[src/rtl/serial_alu_pkg.sv]
// Shared opcodes, sequencer state encoding and mode validation for the bit-serial ALU.
package serial_alu_pkg;

    localparam logic [2:0] MODE_ADD  = 3'b000;
    localparam logic [2:0] MODE_AND  = 3'b001;
    localparam logic [2:0] MODE_OR   = 3'b010;
    localparam logic [2:0] MODE_XOR  = 3'b011;
    localparam logic [2:0] MODE_XNOR = 3'b100;

    typedef enum logic [1:0] {
        ST_IDLE = 2'd0,
        ST_RUN  = 2'd1,
        ST_DONE = 2'd2
    } state_t;

    function automatic logic mode_is_valid(input logic [2:0] mode);
        return mode <= MODE_XNOR;
    endfunction

endpackage

[src/rtl/serial_alu_seq_if.sv]
// Request/result bundle between the control logic and the serial ALU sequencer.
// Zero exists only when SERIAL_ALU_ZERO_FLAG_EN is defined.
interface serial_alu_seq_if #(parameter int WIDTH = 8);
    logic             Start;
    logic [2:0]       Mode;
    logic [WIDTH-1:0] A;
    logic [WIDTH-1:0] B;
    logic             C_in;
    logic             Busy;
    logic             Done;
    logic [WIDTH-1:0] X;
    logic             C_out;
    logic             Err;
`ifdef SERIAL_ALU_ZERO_FLAG_EN
    logic             Zero;

    modport master (output Start, Mode, A, B, C_in, input Busy, Done, X, C_out, Err, Zero);
    modport slave  (input Start, Mode, A, B, C_in, output Busy, Done, X, C_out, Err, Zero);
`else
    modport master (output Start, Mode, A, B, C_in, input Busy, Done, X, C_out, Err);
    modport slave  (input Start, Mode, A, B, C_in, output Busy, Done, X, C_out, Err);
`endif
endinterface

[src/rtl/serial_alu_slice.sv]
// Combinational 1-bit ALU slice; carry out is meaningful only for ADD.
module serial_alu_slice
    import serial_alu_pkg::*;
(
    input  logic [2:0] mode,
    input  logic       a,
    input  logic       b,
    input  logic       c_in,
    output logic       x,
    output logic       c_out
);
    always_comb begin
        x     = 1'b0;
        c_out = 1'b0;
        case (mode)
            MODE_ADD: begin
                x     = a ^ b ^ c_in;
                c_out = (a & b) | (c_in & (a ^ b));
            end
            MODE_AND:  x = a & b;
            MODE_OR:   x = a | b;
            MODE_XOR:  x = a ^ b;
            MODE_XNOR: x = ~(a ^ b);
            default:   x = 1'b0;
        endcase
    end
endmodule

[src/rtl/serial_alu_seq.sv]
// Bit-serial sequencer: runs one ALU slice over WIDTH cycles, LSB first, to build a full word.
// Optional Zero flag enabled by SERIAL_ALU_ZERO_FLAG_EN.
module serial_alu_seq
    import serial_alu_pkg::*;
#(
    parameter int WIDTH = 8
) (
    input logic            CLK,
    input logic            RST_N,
    serial_alu_seq_if.slave bus
);
    localparam int CW = $clog2(WIDTH);

    state_t           state, state_nxt;
    logic [WIDTH-1:0] a_sh, b_sh, x_sh, x_r;
    logic [2:0]       mode_r;
    logic [CW-1:0]    cnt;
    logic             carry, c_out_r, err_r;
    logic             sl_x, sl_c;
    logic             accept, last_bit;

    serial_alu_slice u_slice (
        .mode  (mode_r),
        .a     (a_sh[0]),
        .b     (b_sh[0]),
        .c_in  (carry),
        .x     (sl_x),
        .c_out (sl_c)
    );

    assign accept   = ((state == ST_IDLE) || (state == ST_DONE)) && bus.Start;
    assign last_bit = (cnt == CW'(WIDTH - 1));

    always_ff @(posedge CLK) begin
        if (!RST_N) state <= ST_IDLE;
        else        state <= state_nxt;
    end

    always_comb begin
        state_nxt = state;
        case (state)
            ST_IDLE, ST_DONE: begin
                if (bus.Start) state_nxt = mode_is_valid(bus.Mode) ? ST_RUN : ST_DONE;
                else           state_nxt = ST_IDLE;
            end
            ST_RUN:  if (last_bit) state_nxt = ST_DONE;
            default: state_nxt = ST_IDLE;
        endcase
    end

    // Visible results move only at Start acceptance and DONE entry; x_sh holds the partial word.
    always_ff @(posedge CLK) begin
        if (!RST_N) begin
            a_sh    <= '0;
            b_sh    <= '0;
            x_sh    <= '0;
            x_r     <= '0;
            mode_r  <= MODE_ADD;
            cnt     <= '0;
            carry   <= 1'b0;
            c_out_r <= 1'b0;
            err_r   <= 1'b0;
        end else if (accept) begin
            a_sh    <= bus.A;
            b_sh    <= bus.B;
            mode_r  <= bus.Mode;
            cnt     <= '0;
            x_r     <= '0;
            c_out_r <= 1'b0;
            err_r   <= !mode_is_valid(bus.Mode);
            carry   <= (bus.Mode == MODE_ADD) ? bus.C_in : 1'b0;
        end else if (state == ST_RUN) begin
            a_sh <= a_sh >> 1;
            b_sh <= b_sh >> 1;
            x_sh <= {sl_x, x_sh[WIDTH-1:1]};
            cnt  <= cnt + 1'b1;
            if (mode_r == MODE_ADD) carry <= sl_c;
            if (last_bit) begin
                x_r     <= {sl_x, x_sh[WIDTH-1:1]};
                c_out_r <= (mode_r == MODE_ADD) ? sl_c : 1'b0;
            end
        end
    end

`ifdef SERIAL_ALU_ZERO_FLAG_EN
    logic zero_acc, zero_r;

    // Running AND of inverted result bits; a reserved mode reports Zero=1 immediately.
    always_ff @(posedge CLK) begin
        if (!RST_N) begin
            zero_acc <= 1'b0;
            zero_r   <= 1'b0;
        end else if (accept) begin
            zero_acc <= 1'b1;
            zero_r   <= !mode_is_valid(bus.Mode);
        end else if (state == ST_RUN) begin
            zero_acc <= zero_acc & ~sl_x;
            if (last_bit) zero_r <= zero_acc & ~sl_x;
        end
    end

    assign bus.Zero = zero_r;
`endif

    assign bus.Busy  = (state == ST_RUN);
    assign bus.Done  = (state == ST_DONE);
    assign bus.X     = x_r;
    assign bus.C_out = c_out_r;
    assign bus.Err   = err_r;

endmodule
[src/flat_wrapper.sv]
// flat-port wrapper written by rule: the top's interface ports become plain ports
module serial_alu_seq_flat import serial_alu_pkg::*;
#(
    parameter int WIDTH = 8
)
  (CLK, RST_N, bus_Start, bus_Mode, bus_A, bus_B, bus_C_in, bus_Busy, bus_Done, bus_X, bus_C_out, bus_Err);
  serial_alu_seq_if #(.WIDTH(WIDTH)) bus_i ();
  input logic CLK;
  input logic RST_N;
  input wire logic [$bits(bus_i.Start)-1:0] bus_Start;
  input wire logic [$bits(bus_i.Mode)-1:0] bus_Mode;
  input wire logic [$bits(bus_i.A)-1:0] bus_A;
  input wire logic [$bits(bus_i.B)-1:0] bus_B;
  input wire logic [$bits(bus_i.C_in)-1:0] bus_C_in;
  output wire logic [$bits(bus_i.Busy)-1:0] bus_Busy;
  output wire logic [$bits(bus_i.Done)-1:0] bus_Done;
  output wire logic [$bits(bus_i.X)-1:0] bus_X;
  output wire logic [$bits(bus_i.C_out)-1:0] bus_C_out;
  output wire logic [$bits(bus_i.Err)-1:0] bus_Err;
  assign bus_i.Start = bus_Start;
  assign bus_i.Mode = bus_Mode;
  assign bus_i.A = bus_A;
  assign bus_i.B = bus_B;
  assign bus_i.C_in = bus_C_in;
  assign bus_Busy = bus_i.Busy;
  assign bus_Done = bus_i.Done;
  assign bus_X = bus_i.X;
  assign bus_C_out = bus_i.C_out;
  assign bus_Err = bus_i.Err;
  serial_alu_seq #(.WIDTH(WIDTH)) u_core (.CLK(CLK), .RST_N(RST_N), .bus(bus_i));
endmodule
[config.mk]
export PLATFORM = asap7
export DESIGN_NAME = serial_alu_seq_flat
export DESIGN_NICKNAME = d
export VERILOG_FILES = /design/src/rtl/serial_alu_pkg.sv /design/src/rtl/serial_alu_seq_if.sv /design/src/rtl/serial_alu_slice.sv /design/src/rtl/serial_alu_seq.sv /design/src/flat_wrapper.sv
export SDC_FILE = /design/constraint.sdc
export NUM_CORES = 1
export LEC_CHECK = 0
export ABC_CLOCK_PERIOD_IN_PS = 480
export BUFFER_PORTS_ARGS = -buffer_cell BUFx2_ASAP7_75t_R
export CAP_MARGIN = 20
export CORE_MARGIN = 1
export CORE_UTILIZATION = 55
export CORNER = TC
export DETAILED_ROUTE_END_ITERATION = 12
export PLACE_DENSITY = 0.79
export SLEW_MARGIN = 10
export SYNTH_ARGS = -nofsm -noshare
export SYNTH_HDL_FRONTEND = slang
export SYNTH_SLANG_ARGS = --single-unit
[constraint.sdc]
# times in ps, capacitances in fF
create_clock -name CLK -period 480 [get_ports CLK]
set_input_delay 96 -clock CLK [delete_from_list [all_inputs] [get_ports CLK]]
set_output_delay 96 -clock CLK [all_outputs]
set_load 3 [all_outputs]
[asap7_excerpts/config.mk]
# Some lines of asap7/config.mk
# A value set with ?= is a default, which the design's own settings replace.
export DONT_USE_CELLS          = *x1p*_ASAP7* *xp*_ASAP7*
export DONT_USE_CELLS          += SDF* ICG*
export PLACE_DENSITY ?= 0.60
export MIN_ROUTING_LAYER       ?= M2
export MIN_CLK_ROUTING_LAYER   ?= M4
export MAX_ROUTING_LAYER       ?= M7
[asap7_excerpts/tech.lef]
# Some lines of asap7/lef/asap7_tech_1x_201209.lef
LAYER M1
  TYPE ROUTING ;
  DIRECTION VERTICAL ;
  PITCH 0.036 ;
  WIDTH 0.018 ;
END M1
LAYER M2
  TYPE ROUTING ;
  DIRECTION HORIZONTAL ;
  WIDTH 0.018 ;
  PITCH 0.045 0.036 ;
END M2
LAYER M3
  TYPE ROUTING ;
  DIRECTION VERTICAL ;
  PITCH 0.036 ;
  WIDTH 0.018 ;
END M3
LAYER M4
  TYPE ROUTING ;
  DIRECTION HORIZONTAL ;
  PITCH 0.048 ;
  WIDTH 0.024 ;
END M4
LAYER M5
  TYPE ROUTING ;
  DIRECTION VERTICAL ;
  PITCH 0.048 ;
  WIDTH 0.024 ;
END M5
LAYER M6
  TYPE ROUTING ;
  DIRECTION HORIZONTAL ;
  PITCH 0.064 ;
  WIDTH 0.032 ;
END M6
LAYER M7
  TYPE ROUTING ;
  DIRECTION VERTICAL ;
  PITCH 0.064 ;
  WIDTH 0.032 ;
  TYPE ROUTING ;
  DIRECTION VERTICAL ;
END M7
# Some lines of asap7/lef/asap7sc7p5t_28_R_1x_220121a.lef
SITE asap7sc7p5t
  CLASS CORE ;
  SIZE 0.054 BY 0.270 ;
END asap7sc7p5t
[asap7_excerpts/setRC.tcl]
# Some lines of asap7/setRC.tcl
# kohm/um and fF/um, for estimates until the routed wires are extracted.
set_layer_rc -layer M2 -resistance 4.62311E-02 -capacitance 1.84542E-01
set_layer_rc -layer M3 -resistance 3.63251E-02 -capacitance 1.53955E-01
set_layer_rc -layer M4 -resistance 2.03083E-02 -capacitance 1.89434E-01
set_layer_rc -layer M5 -resistance 1.93005E-02 -capacitance 1.71593E-01
set_layer_rc -layer M6 -resistance 1.18619E-02 -capacitance 1.76146E-01
set_layer_rc -layer M7 -resistance 1.25311E-02 -capacitance 1.47030E-01
set_wire_rc -signal -resistance 3.23151E-02 -capacitance 1.73323E-01
set_wire_rc -clock -resistance 5.13971E-02 -capacitance 1.44549E-01
[asap7_excerpts/cells.lib]
/* An excerpt, not the whole library; the values are those that the flow read. Cells: for some kinds
   of gate, the type with the most total area after synthesis of the first run. It also covers part
   of the worst setup path after synthesis of the first run. Some of that path's arcs have their
   delay table, in full. Further tables are examples, with their first few index points only. Units
   and nominal conditions, the same in each file, are given once. Everything else is left out. */
/* asap7/lib/NLDM/asap7sc7p5t_AO_RVT_TT_nldm_211120.lib.gz */
library (asap7sc7p5t_AO_RVT_TT_nldm_211120) {
  delay_model : table_lookup;
  capacitive_load_unit (1,ff);
  leakage_power_unit : "1pW";
  time_unit : "1ps";
  voltage_unit : "1V";
  nom_temperature : 25;
  nom_voltage : 0.7;
  operating_conditions (PVT_0P7V_25C) {
    process : 1;
    temperature : 25;
    voltage : 0.7;
  }
  cell (AO21x1_ASAP7_75t_R) {
    area : 0.08748;
    leakage_power () {
      value : 121.333;
    }
    pin (Y) {
      direction : output;
      function : "(A1 * A2) + (B)";
    }
    pin (A1) {
      direction : input;
      capacitance : 0.556025;
      rise_capacitance : 0.556025;
      fall_capacitance : 0.547479;
    }
    pin (A2) {
      direction : input;
      capacitance : 0.57002;
      rise_capacitance : 0.57002;
      fall_capacitance : 0.56961;
    }
    pin (B) {
      direction : input;
      capacitance : 0.570737;
      rise_capacitance : 0.56451;
      fall_capacitance : 0.570737;
    }
  }
}
/* asap7/lib/NLDM/asap7sc7p5t_INVBUF_RVT_TT_nldm_220122.lib.gz */
library (asap7sc7p5t_INVBUF_RVT_TT_nldm_211120) {
  lu_table_template (delay_template_7x7_x1) {
    variable_1 : input_net_transition;
    variable_2 : total_output_net_capacitance;
  }
  cell (INVx1_ASAP7_75t_R) {
    area : 0.04374;
    leakage_power () {
      value : 51.1588;
    }
    pin (Y) {
      direction : output;
      function : "!A";
      timing () {
        related_pin : "A";
        timing_sense : negative_unate;
        timing_type : combinational;
        cell_rise (delay_template_7x7_x1) {
          index_1 ("5, 10, 20, 40, 80, 160, 320");
          index_2 ("0.72, 1.44, 2.88, 5.76, 11.52, 23.04, 46.08");
          values ( \
            "6.90715, 9.84125, 15.5755, 26.9756, 49.6911, 95.0852, 185.841", \
            "8.69936, 11.6159, 17.3129, 28.738, 51.4415, 96.774, 187.526", \
            "11.5932, 15.2686, 21.1646, 32.4575, 55.0418, 100.506, 191.151", \
            "15.6899, 20.6986, 28.2361, 39.9619, 62.513, 107.798, 198.791", \
            "21.0838, 28.1233, 38.7407, 54.3196, 77.9532, 123.03, 213.516", \
            "28.5652, 38.3047, 53.061, 74.7708, 106.1, 154.007, 243.749", \
            "38.8422, 52.0426, 72.259, 102.852, 146.785, 210.057, 305.864" \
          );
        }
      }
    }
    pin (A) {
      direction : input;
      capacitance : 0.619928;
      rise_capacitance : 0.619928;
      fall_capacitance : 0.619647;
    }
  }
}
/* asap7/lib/NLDM/asap7sc7p5t_OA_RVT_TT_nldm_211120.lib.gz */
library (asap7sc7p5t_OA_RVT_TT_nldm_211120) {
  lu_table_template (delay_template_7x7_x1) {
    variable_1 : input_net_transition;
    variable_2 : total_output_net_capacitance;
  }
  power_lut_template (power_template_7x7_x1) {
    variable_1 : input_transition_time;
    variable_2 : total_output_net_capacitance;
  }
  cell (OA21x2_ASAP7_75t_R) {
    area : 0.10206;
    leakage_power () {
      value : 177.822;
    }
    pin (Y) {
      direction : output;
      function : "(A1 * B) + (A2 * B)";
      internal_power () {
        related_pin : "B";
        when : "(!A1 * A2)";
        rise_power (power_template_7x7_x1) {
          index_1 ("5, 10, 20");
          index_2 ("1.44, 2.88");
          values ( \
            "0.171632, 0.179926", \
            "0.167973, 0.176017", \
            "0.163838, 0.167562" \
          );
        }
      }
    }
    pin (A1) {
      direction : input;
      capacitance : 0.554684;
      rise_capacitance : 0.547145;
      fall_capacitance : 0.554684;
    }
    pin (A2) {
      direction : input;
      capacitance : 0.584891;
      rise_capacitance : 0.583924;
      fall_capacitance : 0.584891;
    }
    pin (B) {
      direction : input;
      capacitance : 0.572654;
      rise_capacitance : 0.572654;
      fall_capacitance : 0.565111;
    }
  }
  cell (OA31x2_ASAP7_75t_R) {
    area : 0.2187;
    pin (Y) {
      direction : output;
      function : "(A1 * B1) + (A2 * B1) + (A3 * B1)";
      timing () {
        related_pin : "A2";
        timing_sense : positive_unate;
        timing_type : combinational;
        cell_rise (delay_template_7x7_x1) {
          index_1 ("5, 10, 20, 40, 80, 160, 320");
          index_2 ("1.44, 2.88, 5.76, 11.52, 23.04, 46.08, 92.16");
          values ( \
            "25.9342, 29.8794, 36.5484, 48.5606, 71.6299, 117.364, 208.609", \
            "27.3955, 31.3509, 38.0123, 50.0268, 73.1005, 118.835, 210.08", \
            "30.4807, 34.4155, 41.0801, 53.0934, 76.1798, 121.915, 213.168", \
            "36.6358, 40.5622, 47.238, 59.2366, 82.3456, 128.089, 219.346", \
            "45.9848, 50.0532, 56.8444, 68.9863, 92.1353, 137.89, 229.168", \
            "59.0798, 63.274, 70.3393, 82.4974, 105.714, 151.629, 243.003", \
            "77.3737, 82.2413, 89.6035, 101.966, 125.05, 170.859, 262.374" \
          );
        }
      }
    }
    pin (A1) {
      direction : input;
      capacitance : 0.881756;
      rise_capacitance : 0.865563;
      fall_capacitance : 0.881756;
    }
    pin (A2) {
      direction : input;
      capacitance : 0.886317;
      rise_capacitance : 0.871746;
      fall_capacitance : 0.886317;
    }
    pin (A3) {
      direction : input;
      capacitance : 1.06364;
      rise_capacitance : 1.06364;
      fall_capacitance : 1.06217;
    }
    pin (B1) {
      direction : input;
      capacitance : 0.5018;
      rise_capacitance : 0.5018;
      fall_capacitance : 0.494049;
    }
  }
}
/* asap7/lib/NLDM/asap7sc7p5t_SEQ_RVT_TT_nldm_220123.lib */
library (asap7sc7p5t_SEQ_RVT_TT_nldm_220123) {
  lu_table_template (delay_template_7x7) {
    variable_1 : input_net_transition;
    variable_2 : total_output_net_capacitance;
  }
  power_lut_template (passive_power_template_7x1) {
    variable_1 : input_transition_time;
  }
  cell (DFFHQNx1_ASAP7_75t_R) {
    area : 0.2916;
    leakage_power () {
      value : 229.737;
    }
    pin (QN) {
      direction : output;
      function : "IQN";
      timing () {
        related_pin : "CLK";
        timing_sense : non_unate;
        timing_type : rising_edge;
        cell_fall (delay_template_7x7) {
          index_1 ("5, 10, 20, 40, 80, 160, 320");
          index_2 ("0.72, 1.44, 2.88, 5.76, 11.52, 23.04, 46.08");
          values ( \
            "45.3965, 50.6291, 58.9449, 71.3712, 92.0028, 130.155, 205.035", \
            "47.1353, 52.3665, 60.6831, 73.1098, 93.7363, 131.906, 206.78", \
            "50.4067, 55.6394, 63.9543, 76.3841, 97.0178, 135.181, 210.049", \
            "56.0443, 61.2689, 69.5821, 82.014, 102.663, 140.816, 215.688", \
            "63.7522, 69.0054, 77.3232, 89.7627, 110.403, 148.556, 223.446", \
            "74.2208, 79.4393, 87.7537, 100.194, 120.85, 159.017, 233.905", \
            "88.24, 93.4425, 101.744, 114.199, 134.848, 173.039, 247.907" \
          );
        }
      }
    }
    pin (CLK) {
      direction : input;
      capacitance : 0.474736;
      rise_capacitance : 0.474467;
      fall_capacitance : 0.474736;
      internal_power () {
        when : "(!D * !QN)";
        fall_power (passive_power_template_7x1) {
          index_1 ("5, 10");
          values ( \
            "0.573837, 0.570405" \
          );
        }
      }
    }
    pin (D) {
      direction : input;
      capacitance : 0.558822;
      rise_capacitance : 0.558822;
      fall_capacitance : 0.555706;
    }
    ff (IQN,IQNN) {
      clocked_on : "CLK";
      next_state : "!D";
    }
  }
}
/* asap7/lib/NLDM/asap7sc7p5t_SIMPLE_RVT_TT_nldm_211120.lib.gz */
library (asap7sc7p5t_SIMPLE_RVT_TT_nldm_211120) {
  cell (AND3x1_ASAP7_75t_R) {
    area : 0.08748;
    leakage_power () {
      value : 100.76;
    }
    pin (Y) {
      direction : output;
      function : "(A * B * C)";
    }
    pin (A) {
      direction : input;
      capacitance : 0.589755;
      rise_capacitance : 0.589102;
      fall_capacitance : 0.589755;
    }
    pin (B) {
      direction : input;
      capacitance : 0.553015;
      rise_capacitance : 0.553015;
      fall_capacitance : 0.541101;
    }
    pin (C) {
      direction : input;
      capacitance : 0.55229;
      rise_capacitance : 0.55229;
      fall_capacitance : 0.539277;
    }
  }
}
# Cells and area after synthesis of the first run, for the excerpt's cell types
[synth_cells_by_type] cell="DFFHQNx1" n=42 total_area_um2=12.247
[synth_cells_by_type] cell="OA21x2" n=28 total_area_um2=2.858
[synth_cells_by_type] cell="INVx1" n=37 total_area_um2=1.618
[synth_cells_by_type] cell="AO21x1" n=15 total_area_um2=1.312
[synth_cells_by_type] cell="AND3x1" n=14 total_area_um2=1.225
[synth_cells_by_type] cell="OA31x2" n=2 total_area_um2=0.437
[synth_cells_by_type] cell="other types (23)" n=94 total_area_um2=9.783
[synth_cells_by_type] cell="total" n=232 total_area_um2=29.481

# Cell delays on the worst setup path before layout of the first run
# No wires, ideal clock.
[synth_launch] kind="register -> register" launch_clock_arrival_ps=0.0
[synth_arcs] cell="DFFHQNx1" pins="CLK->QN" edges="rise->fall" in_slew_ps=0.0 fanout=4 load_cap_fF=2.96 arc_delay_ps=57.6
[synth_arcs] cell="INVx1" pins="A->Y" edges="fall->rise" in_slew_ps=35.5 fanout=1 load_cap_fF=2.00 arc_delay_ps=22.2
[synth_arcs] cell="FAx1" pins="B->SN" edges="rise->fall" in_slew_ps=26.3 fanout=1 load_cap_fF=0.99 arc_delay_ps=48.3
[synth_arcs] cell="NAND2x1" pins="B->Y" edges="fall->rise" in_slew_ps=32.8 fanout=1 load_cap_fF=0.39 arc_delay_ps=14.2
[synth_arcs] cell="OA211x2" pins="B->Y" edges="rise->rise" in_slew_ps=18.5 fanout=1 load_cap_fF=0.55 arc_delay_ps=27.6
[synth_arcs] cell="OA21x2" pins="A1->Y" edges="rise->rise" in_slew_ps=11.1 fanout=2 load_cap_fF=1.74 arc_delay_ps=23.7
[synth_arcs] cell="OA31x2" pins="A2->Y" edges="rise->rise" in_slew_ps=14.1 fanout=1 load_cap_fF=0.56 arc_delay_ps=26.3
[synth_path_end] arrival_time_ps=219.9 t_required_ps=460.0 setup_slack_ps=240.1

==> results.md, run 1 <==
- Status: complete, no violations
- Global-route wire length before repair: 787 um
- Commonest cells in the netlist: 42 x DFFHQNx1, 37 x INVx1, 28 x OA21x2
- Worst VDD drop: 1.56 mV
- Tot GR Track Use: 6.97%
- CTS sink cnt: 42
- Fin Hold WS: 62.8 ps
- Clock Skews: 5.04 ps
- Worst-path cell chain: INVx2 -> NAND2x2 -> INVx2 -> BUFx2
- Routability Congestion: 0.508
- Netlist cell types: 29
- Via count: 1994
- Die area: 86.9 um2
- CP Launch Type: flip-flop
- Vias in the first global route: 1859
- DR vias/cell: 6.39
- Post-Syn Area: 29.5 um2
- Clock buffer depth: 2
- Leak pwr: 29.0 nW
- Largest area contributor in the netlist: DFFHQNx1
- # setup viols final: 0
- Standard cell core area: 51.2 um2
- Fraction of registers with async set/reset: 0%
- Drt first pass iters: 2
- PD cells: 6540 nW/um2
- Nets@finish: 283
- Slowest cell on the critical path: DFFHQNx1
- ANT nets after route: 0
- CTS resizes: 0
- Area Growth Syn to Fin: 12.1%
- Setup tns final: 0 ps
- # hold bufs at CTS: 0
- Period utilization: 77.9%
- Hold Fails Final Rpt: 0
- DRC viols: 0
- Slowest cell delay on critical path: 65 ps
- Max Transition Viols Final: 0
- HPWL after DPL: 345 um
- RSZ-0062 raised after global routing: false
- Io pins: 35
- Post-synthesis sequential area ratio: 41.5%
- Top cells by area, synth: DFFHQNx1 42%, OA21x2 9.7%, OA211x2 9.1%
- Fmax: 2670 MHz
- ANT cells: 0
- Max_slew headroom: 66.8%
- Routed wire per std cell: 1.53 um
- Yosys top cell area share: 41.5%
- Synthesized Nets: 256
- Cell count after synthesis: 232
- Most frequent cell after synthesis: DFFHQNx1
- Row Count: 26
- Post-Route WL: 477 um
- Primary FF master, synth: DFFHQNx1
- Clock Latency Late Sink: 56 ps
- Share of layout cells above drive strength 1: 43.8%
- Max-cap violations: 0
- Yosys warns: 1
- Worst path most repeated cell: INVx2
- # fillers: 298
- Chip height: 9.32 um
- GR Overflow Total: 0
- Largest net degree at the start of global routing: 33
- Drt initial violations: 55
- Critical path type: flip-flop to output pin
- Data arrival, critical path: 278 ps
- Endpoint class of the critical path: output pin
- Post-CTS Repair Setup Buffers: 0
- Final Core Density: 64.6%
- Number of synthesized register bits: 42
- IO buf count: 34
- Die width: 9.32 um
- Worst Path Required: 384 ps
- Hold WC Path Type: input pin to flip-flop
- Post-layout min period: 374 ps
- Syn_area_per_cell: 0.127 um2
- Reg clk slew, reported paths: 41 ps
- CTS tree: done
- Initial Util: 57.6%
- Largest fanout on the critical path: 20
- Worst-Margin Slew: 106 ps
- Clock buffer count from CTS: 5
- Root Driver: BUFx2
- H-tree Lvls: 2
## worst max-delay path: cells and delay by family (launching register included)
family / cells / cell delay (ps)
DFF: 1 / 65
buffers and inverters: 3 / 101
and+or+nand+nor: 1 / 50
## layout by cell type, fill, tap and decap left out, types with 2 or more instances in the layout
| master | count |
|---|---|
| NOR2x1 | 6 |
| AO32x1 | 4 |
| OAI21x1 | 3 |
| OA31x2 | 2 |
| DFFHQNx1 | 42 |
| AO21x1 | 15 |
| NAND2x1 | 10 |
| INVx1 | 37 |
| OR5x1 | 3 |
| OA211x2 | 23 |
| OR3x1 | 5 |
| BUFx2 | 39 |
| NAND2x2 | 2 |
| OR4x2 | 2 |
| AOI22x1 | 2 |
| INVx2 | 3 |
| AND3x1 | 14 |
| BUFx3 | 2 |
| AND2x2 | 6 |
| OA21x2 | 28 |
| OR2x2 | 2 |
## report_power, final
group	switching (mW)	internal, mW
Clock	0.0365	0.0217
Combinational	0.0208	0.0220
Sequential	0.00388	0.111
Total	0.0612	0.155
## layer usage
layer	share of wire (%)	wire [um]	GRT usage (%)
M4	8.2	39	3.05
M5	4.6	22	3.03
M2	42	201	15.6
M7	0	0	0
M6	0	0	0
M3	45	213	12.6
## logic make-up after synthesis
kind of cell | synth area share [%]
adders and majority gates | 0.692
and+or+nand+nor | 17.0
xor gates and xnor gates | 0.544
AOI/OAI and AO/OA | 29.5
DFF | 41.5
buffers and inverters | 10.7
## area by class of cell
| type | instances | area, um2 | share of cell area, % |
|---|---|---|---|
| sequential | 42 | 12.2 | 37.1 |
| tap | 52 | 1.52 | 4.59 |
| inverter | 40 | 1.79 | 5.43 |
| timing repair buffer | 36 | 2.65 | 8.03 |
| clock buffer | 6 | 0.569 | 1.72 |
| multi-input combinational | 134 | 14.1 | 42.6 |
| clock inverter | 2 | 0.190 | 0.573 |
## stage by stage
step | area (um2) | cells | total power [mW] | setup slack (ps)
after floorplan | 29.5 | 232 | 0.157 | 240
after global placement | 32.3 | 304 | 0.162 | 180
after detailed placement | 32.3 | 304 | 0.162 | 178
after CTS | 33.1 | 312 | 0.217 | 109
after global routing | 33.1 | 312 | 0.222 | 90.9
final | 33.1 | 312 | 0.216 | 106
## final timing paths
path	start	to	slack (ps)	depth (start not counted)
setup / recovery	u_core.state[0]	bus_Busy	106	4
hold / removal	bus_Mode[2]	u_core.carry	63	3
setup reg to reg	u_core.state[0]	u_core.bus.X[7]	214	5
hold reg to reg	u_core.bus.X[5]	u_core.bus.X[5]	65	2
## registers in the layout (all words and copies together), names as in the netlist, 2 cells and up
| signal | cells |
|---|---|
| u_core.a_sh | 8 |
| u_core.b_sh | 8 |
| u_core.bus.X | 8 |
| u_core.cnt | 3 |
| u_core.mode_r | 3 |
| u_core.state | 2 |
| u_core.x_sh | 7 |
Power figures use the tool's default switching activity.
==> inputs of run 2 (changes only) <==
--- a/config.mk
+++ b/config.mk
@@ -5,14 +5,14 @@
 export SDC_FILE = /design/constraint.sdc
 export NUM_CORES = 1
 export LEC_CHECK = 0
-export ABC_CLOCK_PERIOD_IN_PS = 480
+export ABC_CLOCK_PERIOD_IN_PS = 320
 export BUFFER_PORTS_ARGS = -buffer_cell BUFx2_ASAP7_75t_R
 export CAP_MARGIN = 20
 export CORE_MARGIN = 1
-export CORE_UTILIZATION = 55
+export CORE_UTILIZATION = 51
 export CORNER = TC
 export DETAILED_ROUTE_END_ITERATION = 12
-export PLACE_DENSITY = 0.79
+export PLACE_DENSITY = 0.77
 export SLEW_MARGIN = 10
 export SYNTH_ARGS = -nofsm -noshare
 export SYNTH_HDL_FRONTEND = slang
==> constraint.sdc (replaced) <==
# times in ps, capacitances in fF
create_clock -name CLK -period 320 [get_ports CLK]
set_input_delay 64 -clock CLK [delete_from_list [all_inputs] [get_ports CLK]]
set_output_delay 64 -clock CLK [all_outputs]
set_load 3 [all_outputs]
==> results.md, run 2 (synthesis results as in run 1) <==
- Status: complete, no violations
- Fin Hold WS: 32.6 ps
- Hold Fails Final Rpt: 0
- Endpoint class of the critical path: output pin
- DR vias/cell: 6.54
- CTS tree: done
- Worst VDD drop: 2.59 mV
- Most common cell after layout, fill and taps aside: DFFHQNx1
- Clock Skews: 5.30 ps
- DRC viols: 0
- Critical path type: flip-flop to output pin
- Max-cap violations: 0
- Row Count: 27
- Drt first pass iters: 2
- Reg clk slew, reported paths: 41 ps
- Via count: 2085
- Placed cells: 310
- Vias in the first global route: 1898
- Routability Congestion: 0.524
- Worst-path cell chain: INVx2 -> NAND2x2 -> INVx2 -> BUFx2
- Global-route wire length before repair: 826 um
- Max Transition Viols Final: 0
- # hold bufs at CTS: 0
- Io pins: 35
- PD cells: 9390 nW/um2
- Tot GR Track Use: 7.17%
- Final Worst Setup Slack: 30.5 ps
- Root Driver: BUFx2
- Share of layout cells above drive strength 1: 45.3%
- Worst Path Required: 256 ps
- Clock buffer count from CTS: 5
- Slowest cell on the critical path: DFFHQNx2
- Drt initial violations: 43
- # setup viols final: 0
- CP Launch Type: flip-flop
- Initial Util: 53.5%
- Pre-CTS WS: 53.1 ps
- ANT cells: 0
- IO buf count: 34
- Clock Latency Late Sink: 55 ps
- Max_slew headroom: 73.9%
- Chip height: 9.60 um
- CTS sink cnt: 42
- Period utilization: 90.5%
- Fmax: 3450 MHz
- Post-Route WL: 498 um
- Largest fanout on the critical path: 7
- HPWL after DPL: 362 um
- ANT nets after route: 0
- Die width: 9.60 um
- Die area: 92.2 um2
- Hold WC Path Type: input pin to flip-flop
- RSZ-0062 raised after global routing: false
- Routed wire per std cell: 1.56 um
- Clock buffer depth: 2
- Worst path most repeated cell: INVx2
- Most frequent cells in the layout: 41 x DFFHQNx1, 39 x BUFx2, 37 x INVx1
- Leak pwr: 29.5 nW
- Layout Cells excl Fill: 319
- Final Core Density: 60.6%
- Standard cell core area: 55.1 um2
- Post-layout min period: 289 ps
- Largest net degree at the start of global routing: 20
- Area Growth Syn to Fin: 13.4%
- Setup tns final: 0 ps
- GR Overflow Total: 0
- Data arrival, critical path: 225 ps
- Nets@finish: 288
- Slowest cell delay on critical path: 85 ps
- H-tree Lvls: 2
- Worst-Margin Slew: 83.5 ps
[run 2: cell count changes in the layout (fill, tap and decap cells not counted)]
cell / before / now
BUFx10: 1 / 0
INVx6: 1 / 0
INVx5: 0 / 1
DFFHQNx1: 42 / 41
BUFx3: 2 / 7
DFFHQNx2: 0 / 1
INVx3: 1 / 2
[run 2: where the power goes]
group / switching, mW / leakage [nW] / internal [mW]
clock: 0.0540 / 0.622 / 0.0207
sequential: 0.00622 / 9.42 / 0.167
combinational: 0.0315 / 19.4 / 0.0344
total: 0.0917 / 29.5 / 0.222
[run 2: path summary, 6_finish.rpt]
kind,start,slack [ps],depth (start not counted),endpoint
setup reg to reg,u_core.b_sh[0],64,6,u_core.x_sh[7]
setup / recovery,u_core.state[0],31,4,bus_Busy
hold / removal,bus_Mode[2],33,3,u_core.carry
hold reg to reg,u_core.bus.X[3],65,2,u_core.bus.X[3]
[run 2: layer usage]
metal / routed length, um / track usage (%) / up-vias / share of wire [%]
M7: 0 / 0 / - / 0
M6: 0 / 0 / 0 / 0
M5: 21 / 2.86 / 0 / 4.2
M4: 47 / 2.97 / 20 / 9.4
M3: 233 / 13.2 / 101 / 47
M2: 195 / 16.2 / 1110 / 39
M1: - / - / 854 / -
[run 2: area by class of cell]
class | instances | area [um2]
inverter | 40 | 1.79
timing repair buffer | 41 | 3.09
tap | 54 | 1.57
fill | 290 | 21.7
clock buffer | 5 | 0.365
clock inverter | 3 | 0.248
sequential | 42 | 12.3
multi-input combinational | 134 | 14.1
[run 2: worst max-delay path, delay by kind of cell (launching register included)]
family | cells | cell delay, ps
buf+inv | 3 | 72
simple gates | 1 | 13
flops | 1 | 85
[run 2: per-stage QoR]
| stage | total power [mW] | instance area (um2) |
|---|---|---|
| 2_1_floorplan | 0.236 | 29.5 |
| 3_3_place_gp | 0.245 | 32.7 |
| 3_5_place_dp | 0.245 | 32.7 |
| 4_1_cts | 0.314 | 33.4 |
| 5_1_grt | 0.323 | 33.4 |
| 6_report | 0.314 | 33.4 |
[run 2: what timing repair did]
action | in CTS | in global routing
hold endpoints to repair | 0 | 0
resized for setup | 1 | 0
endpoints found under the setup margin | 1 | 0
setup buffers | 1 | 0
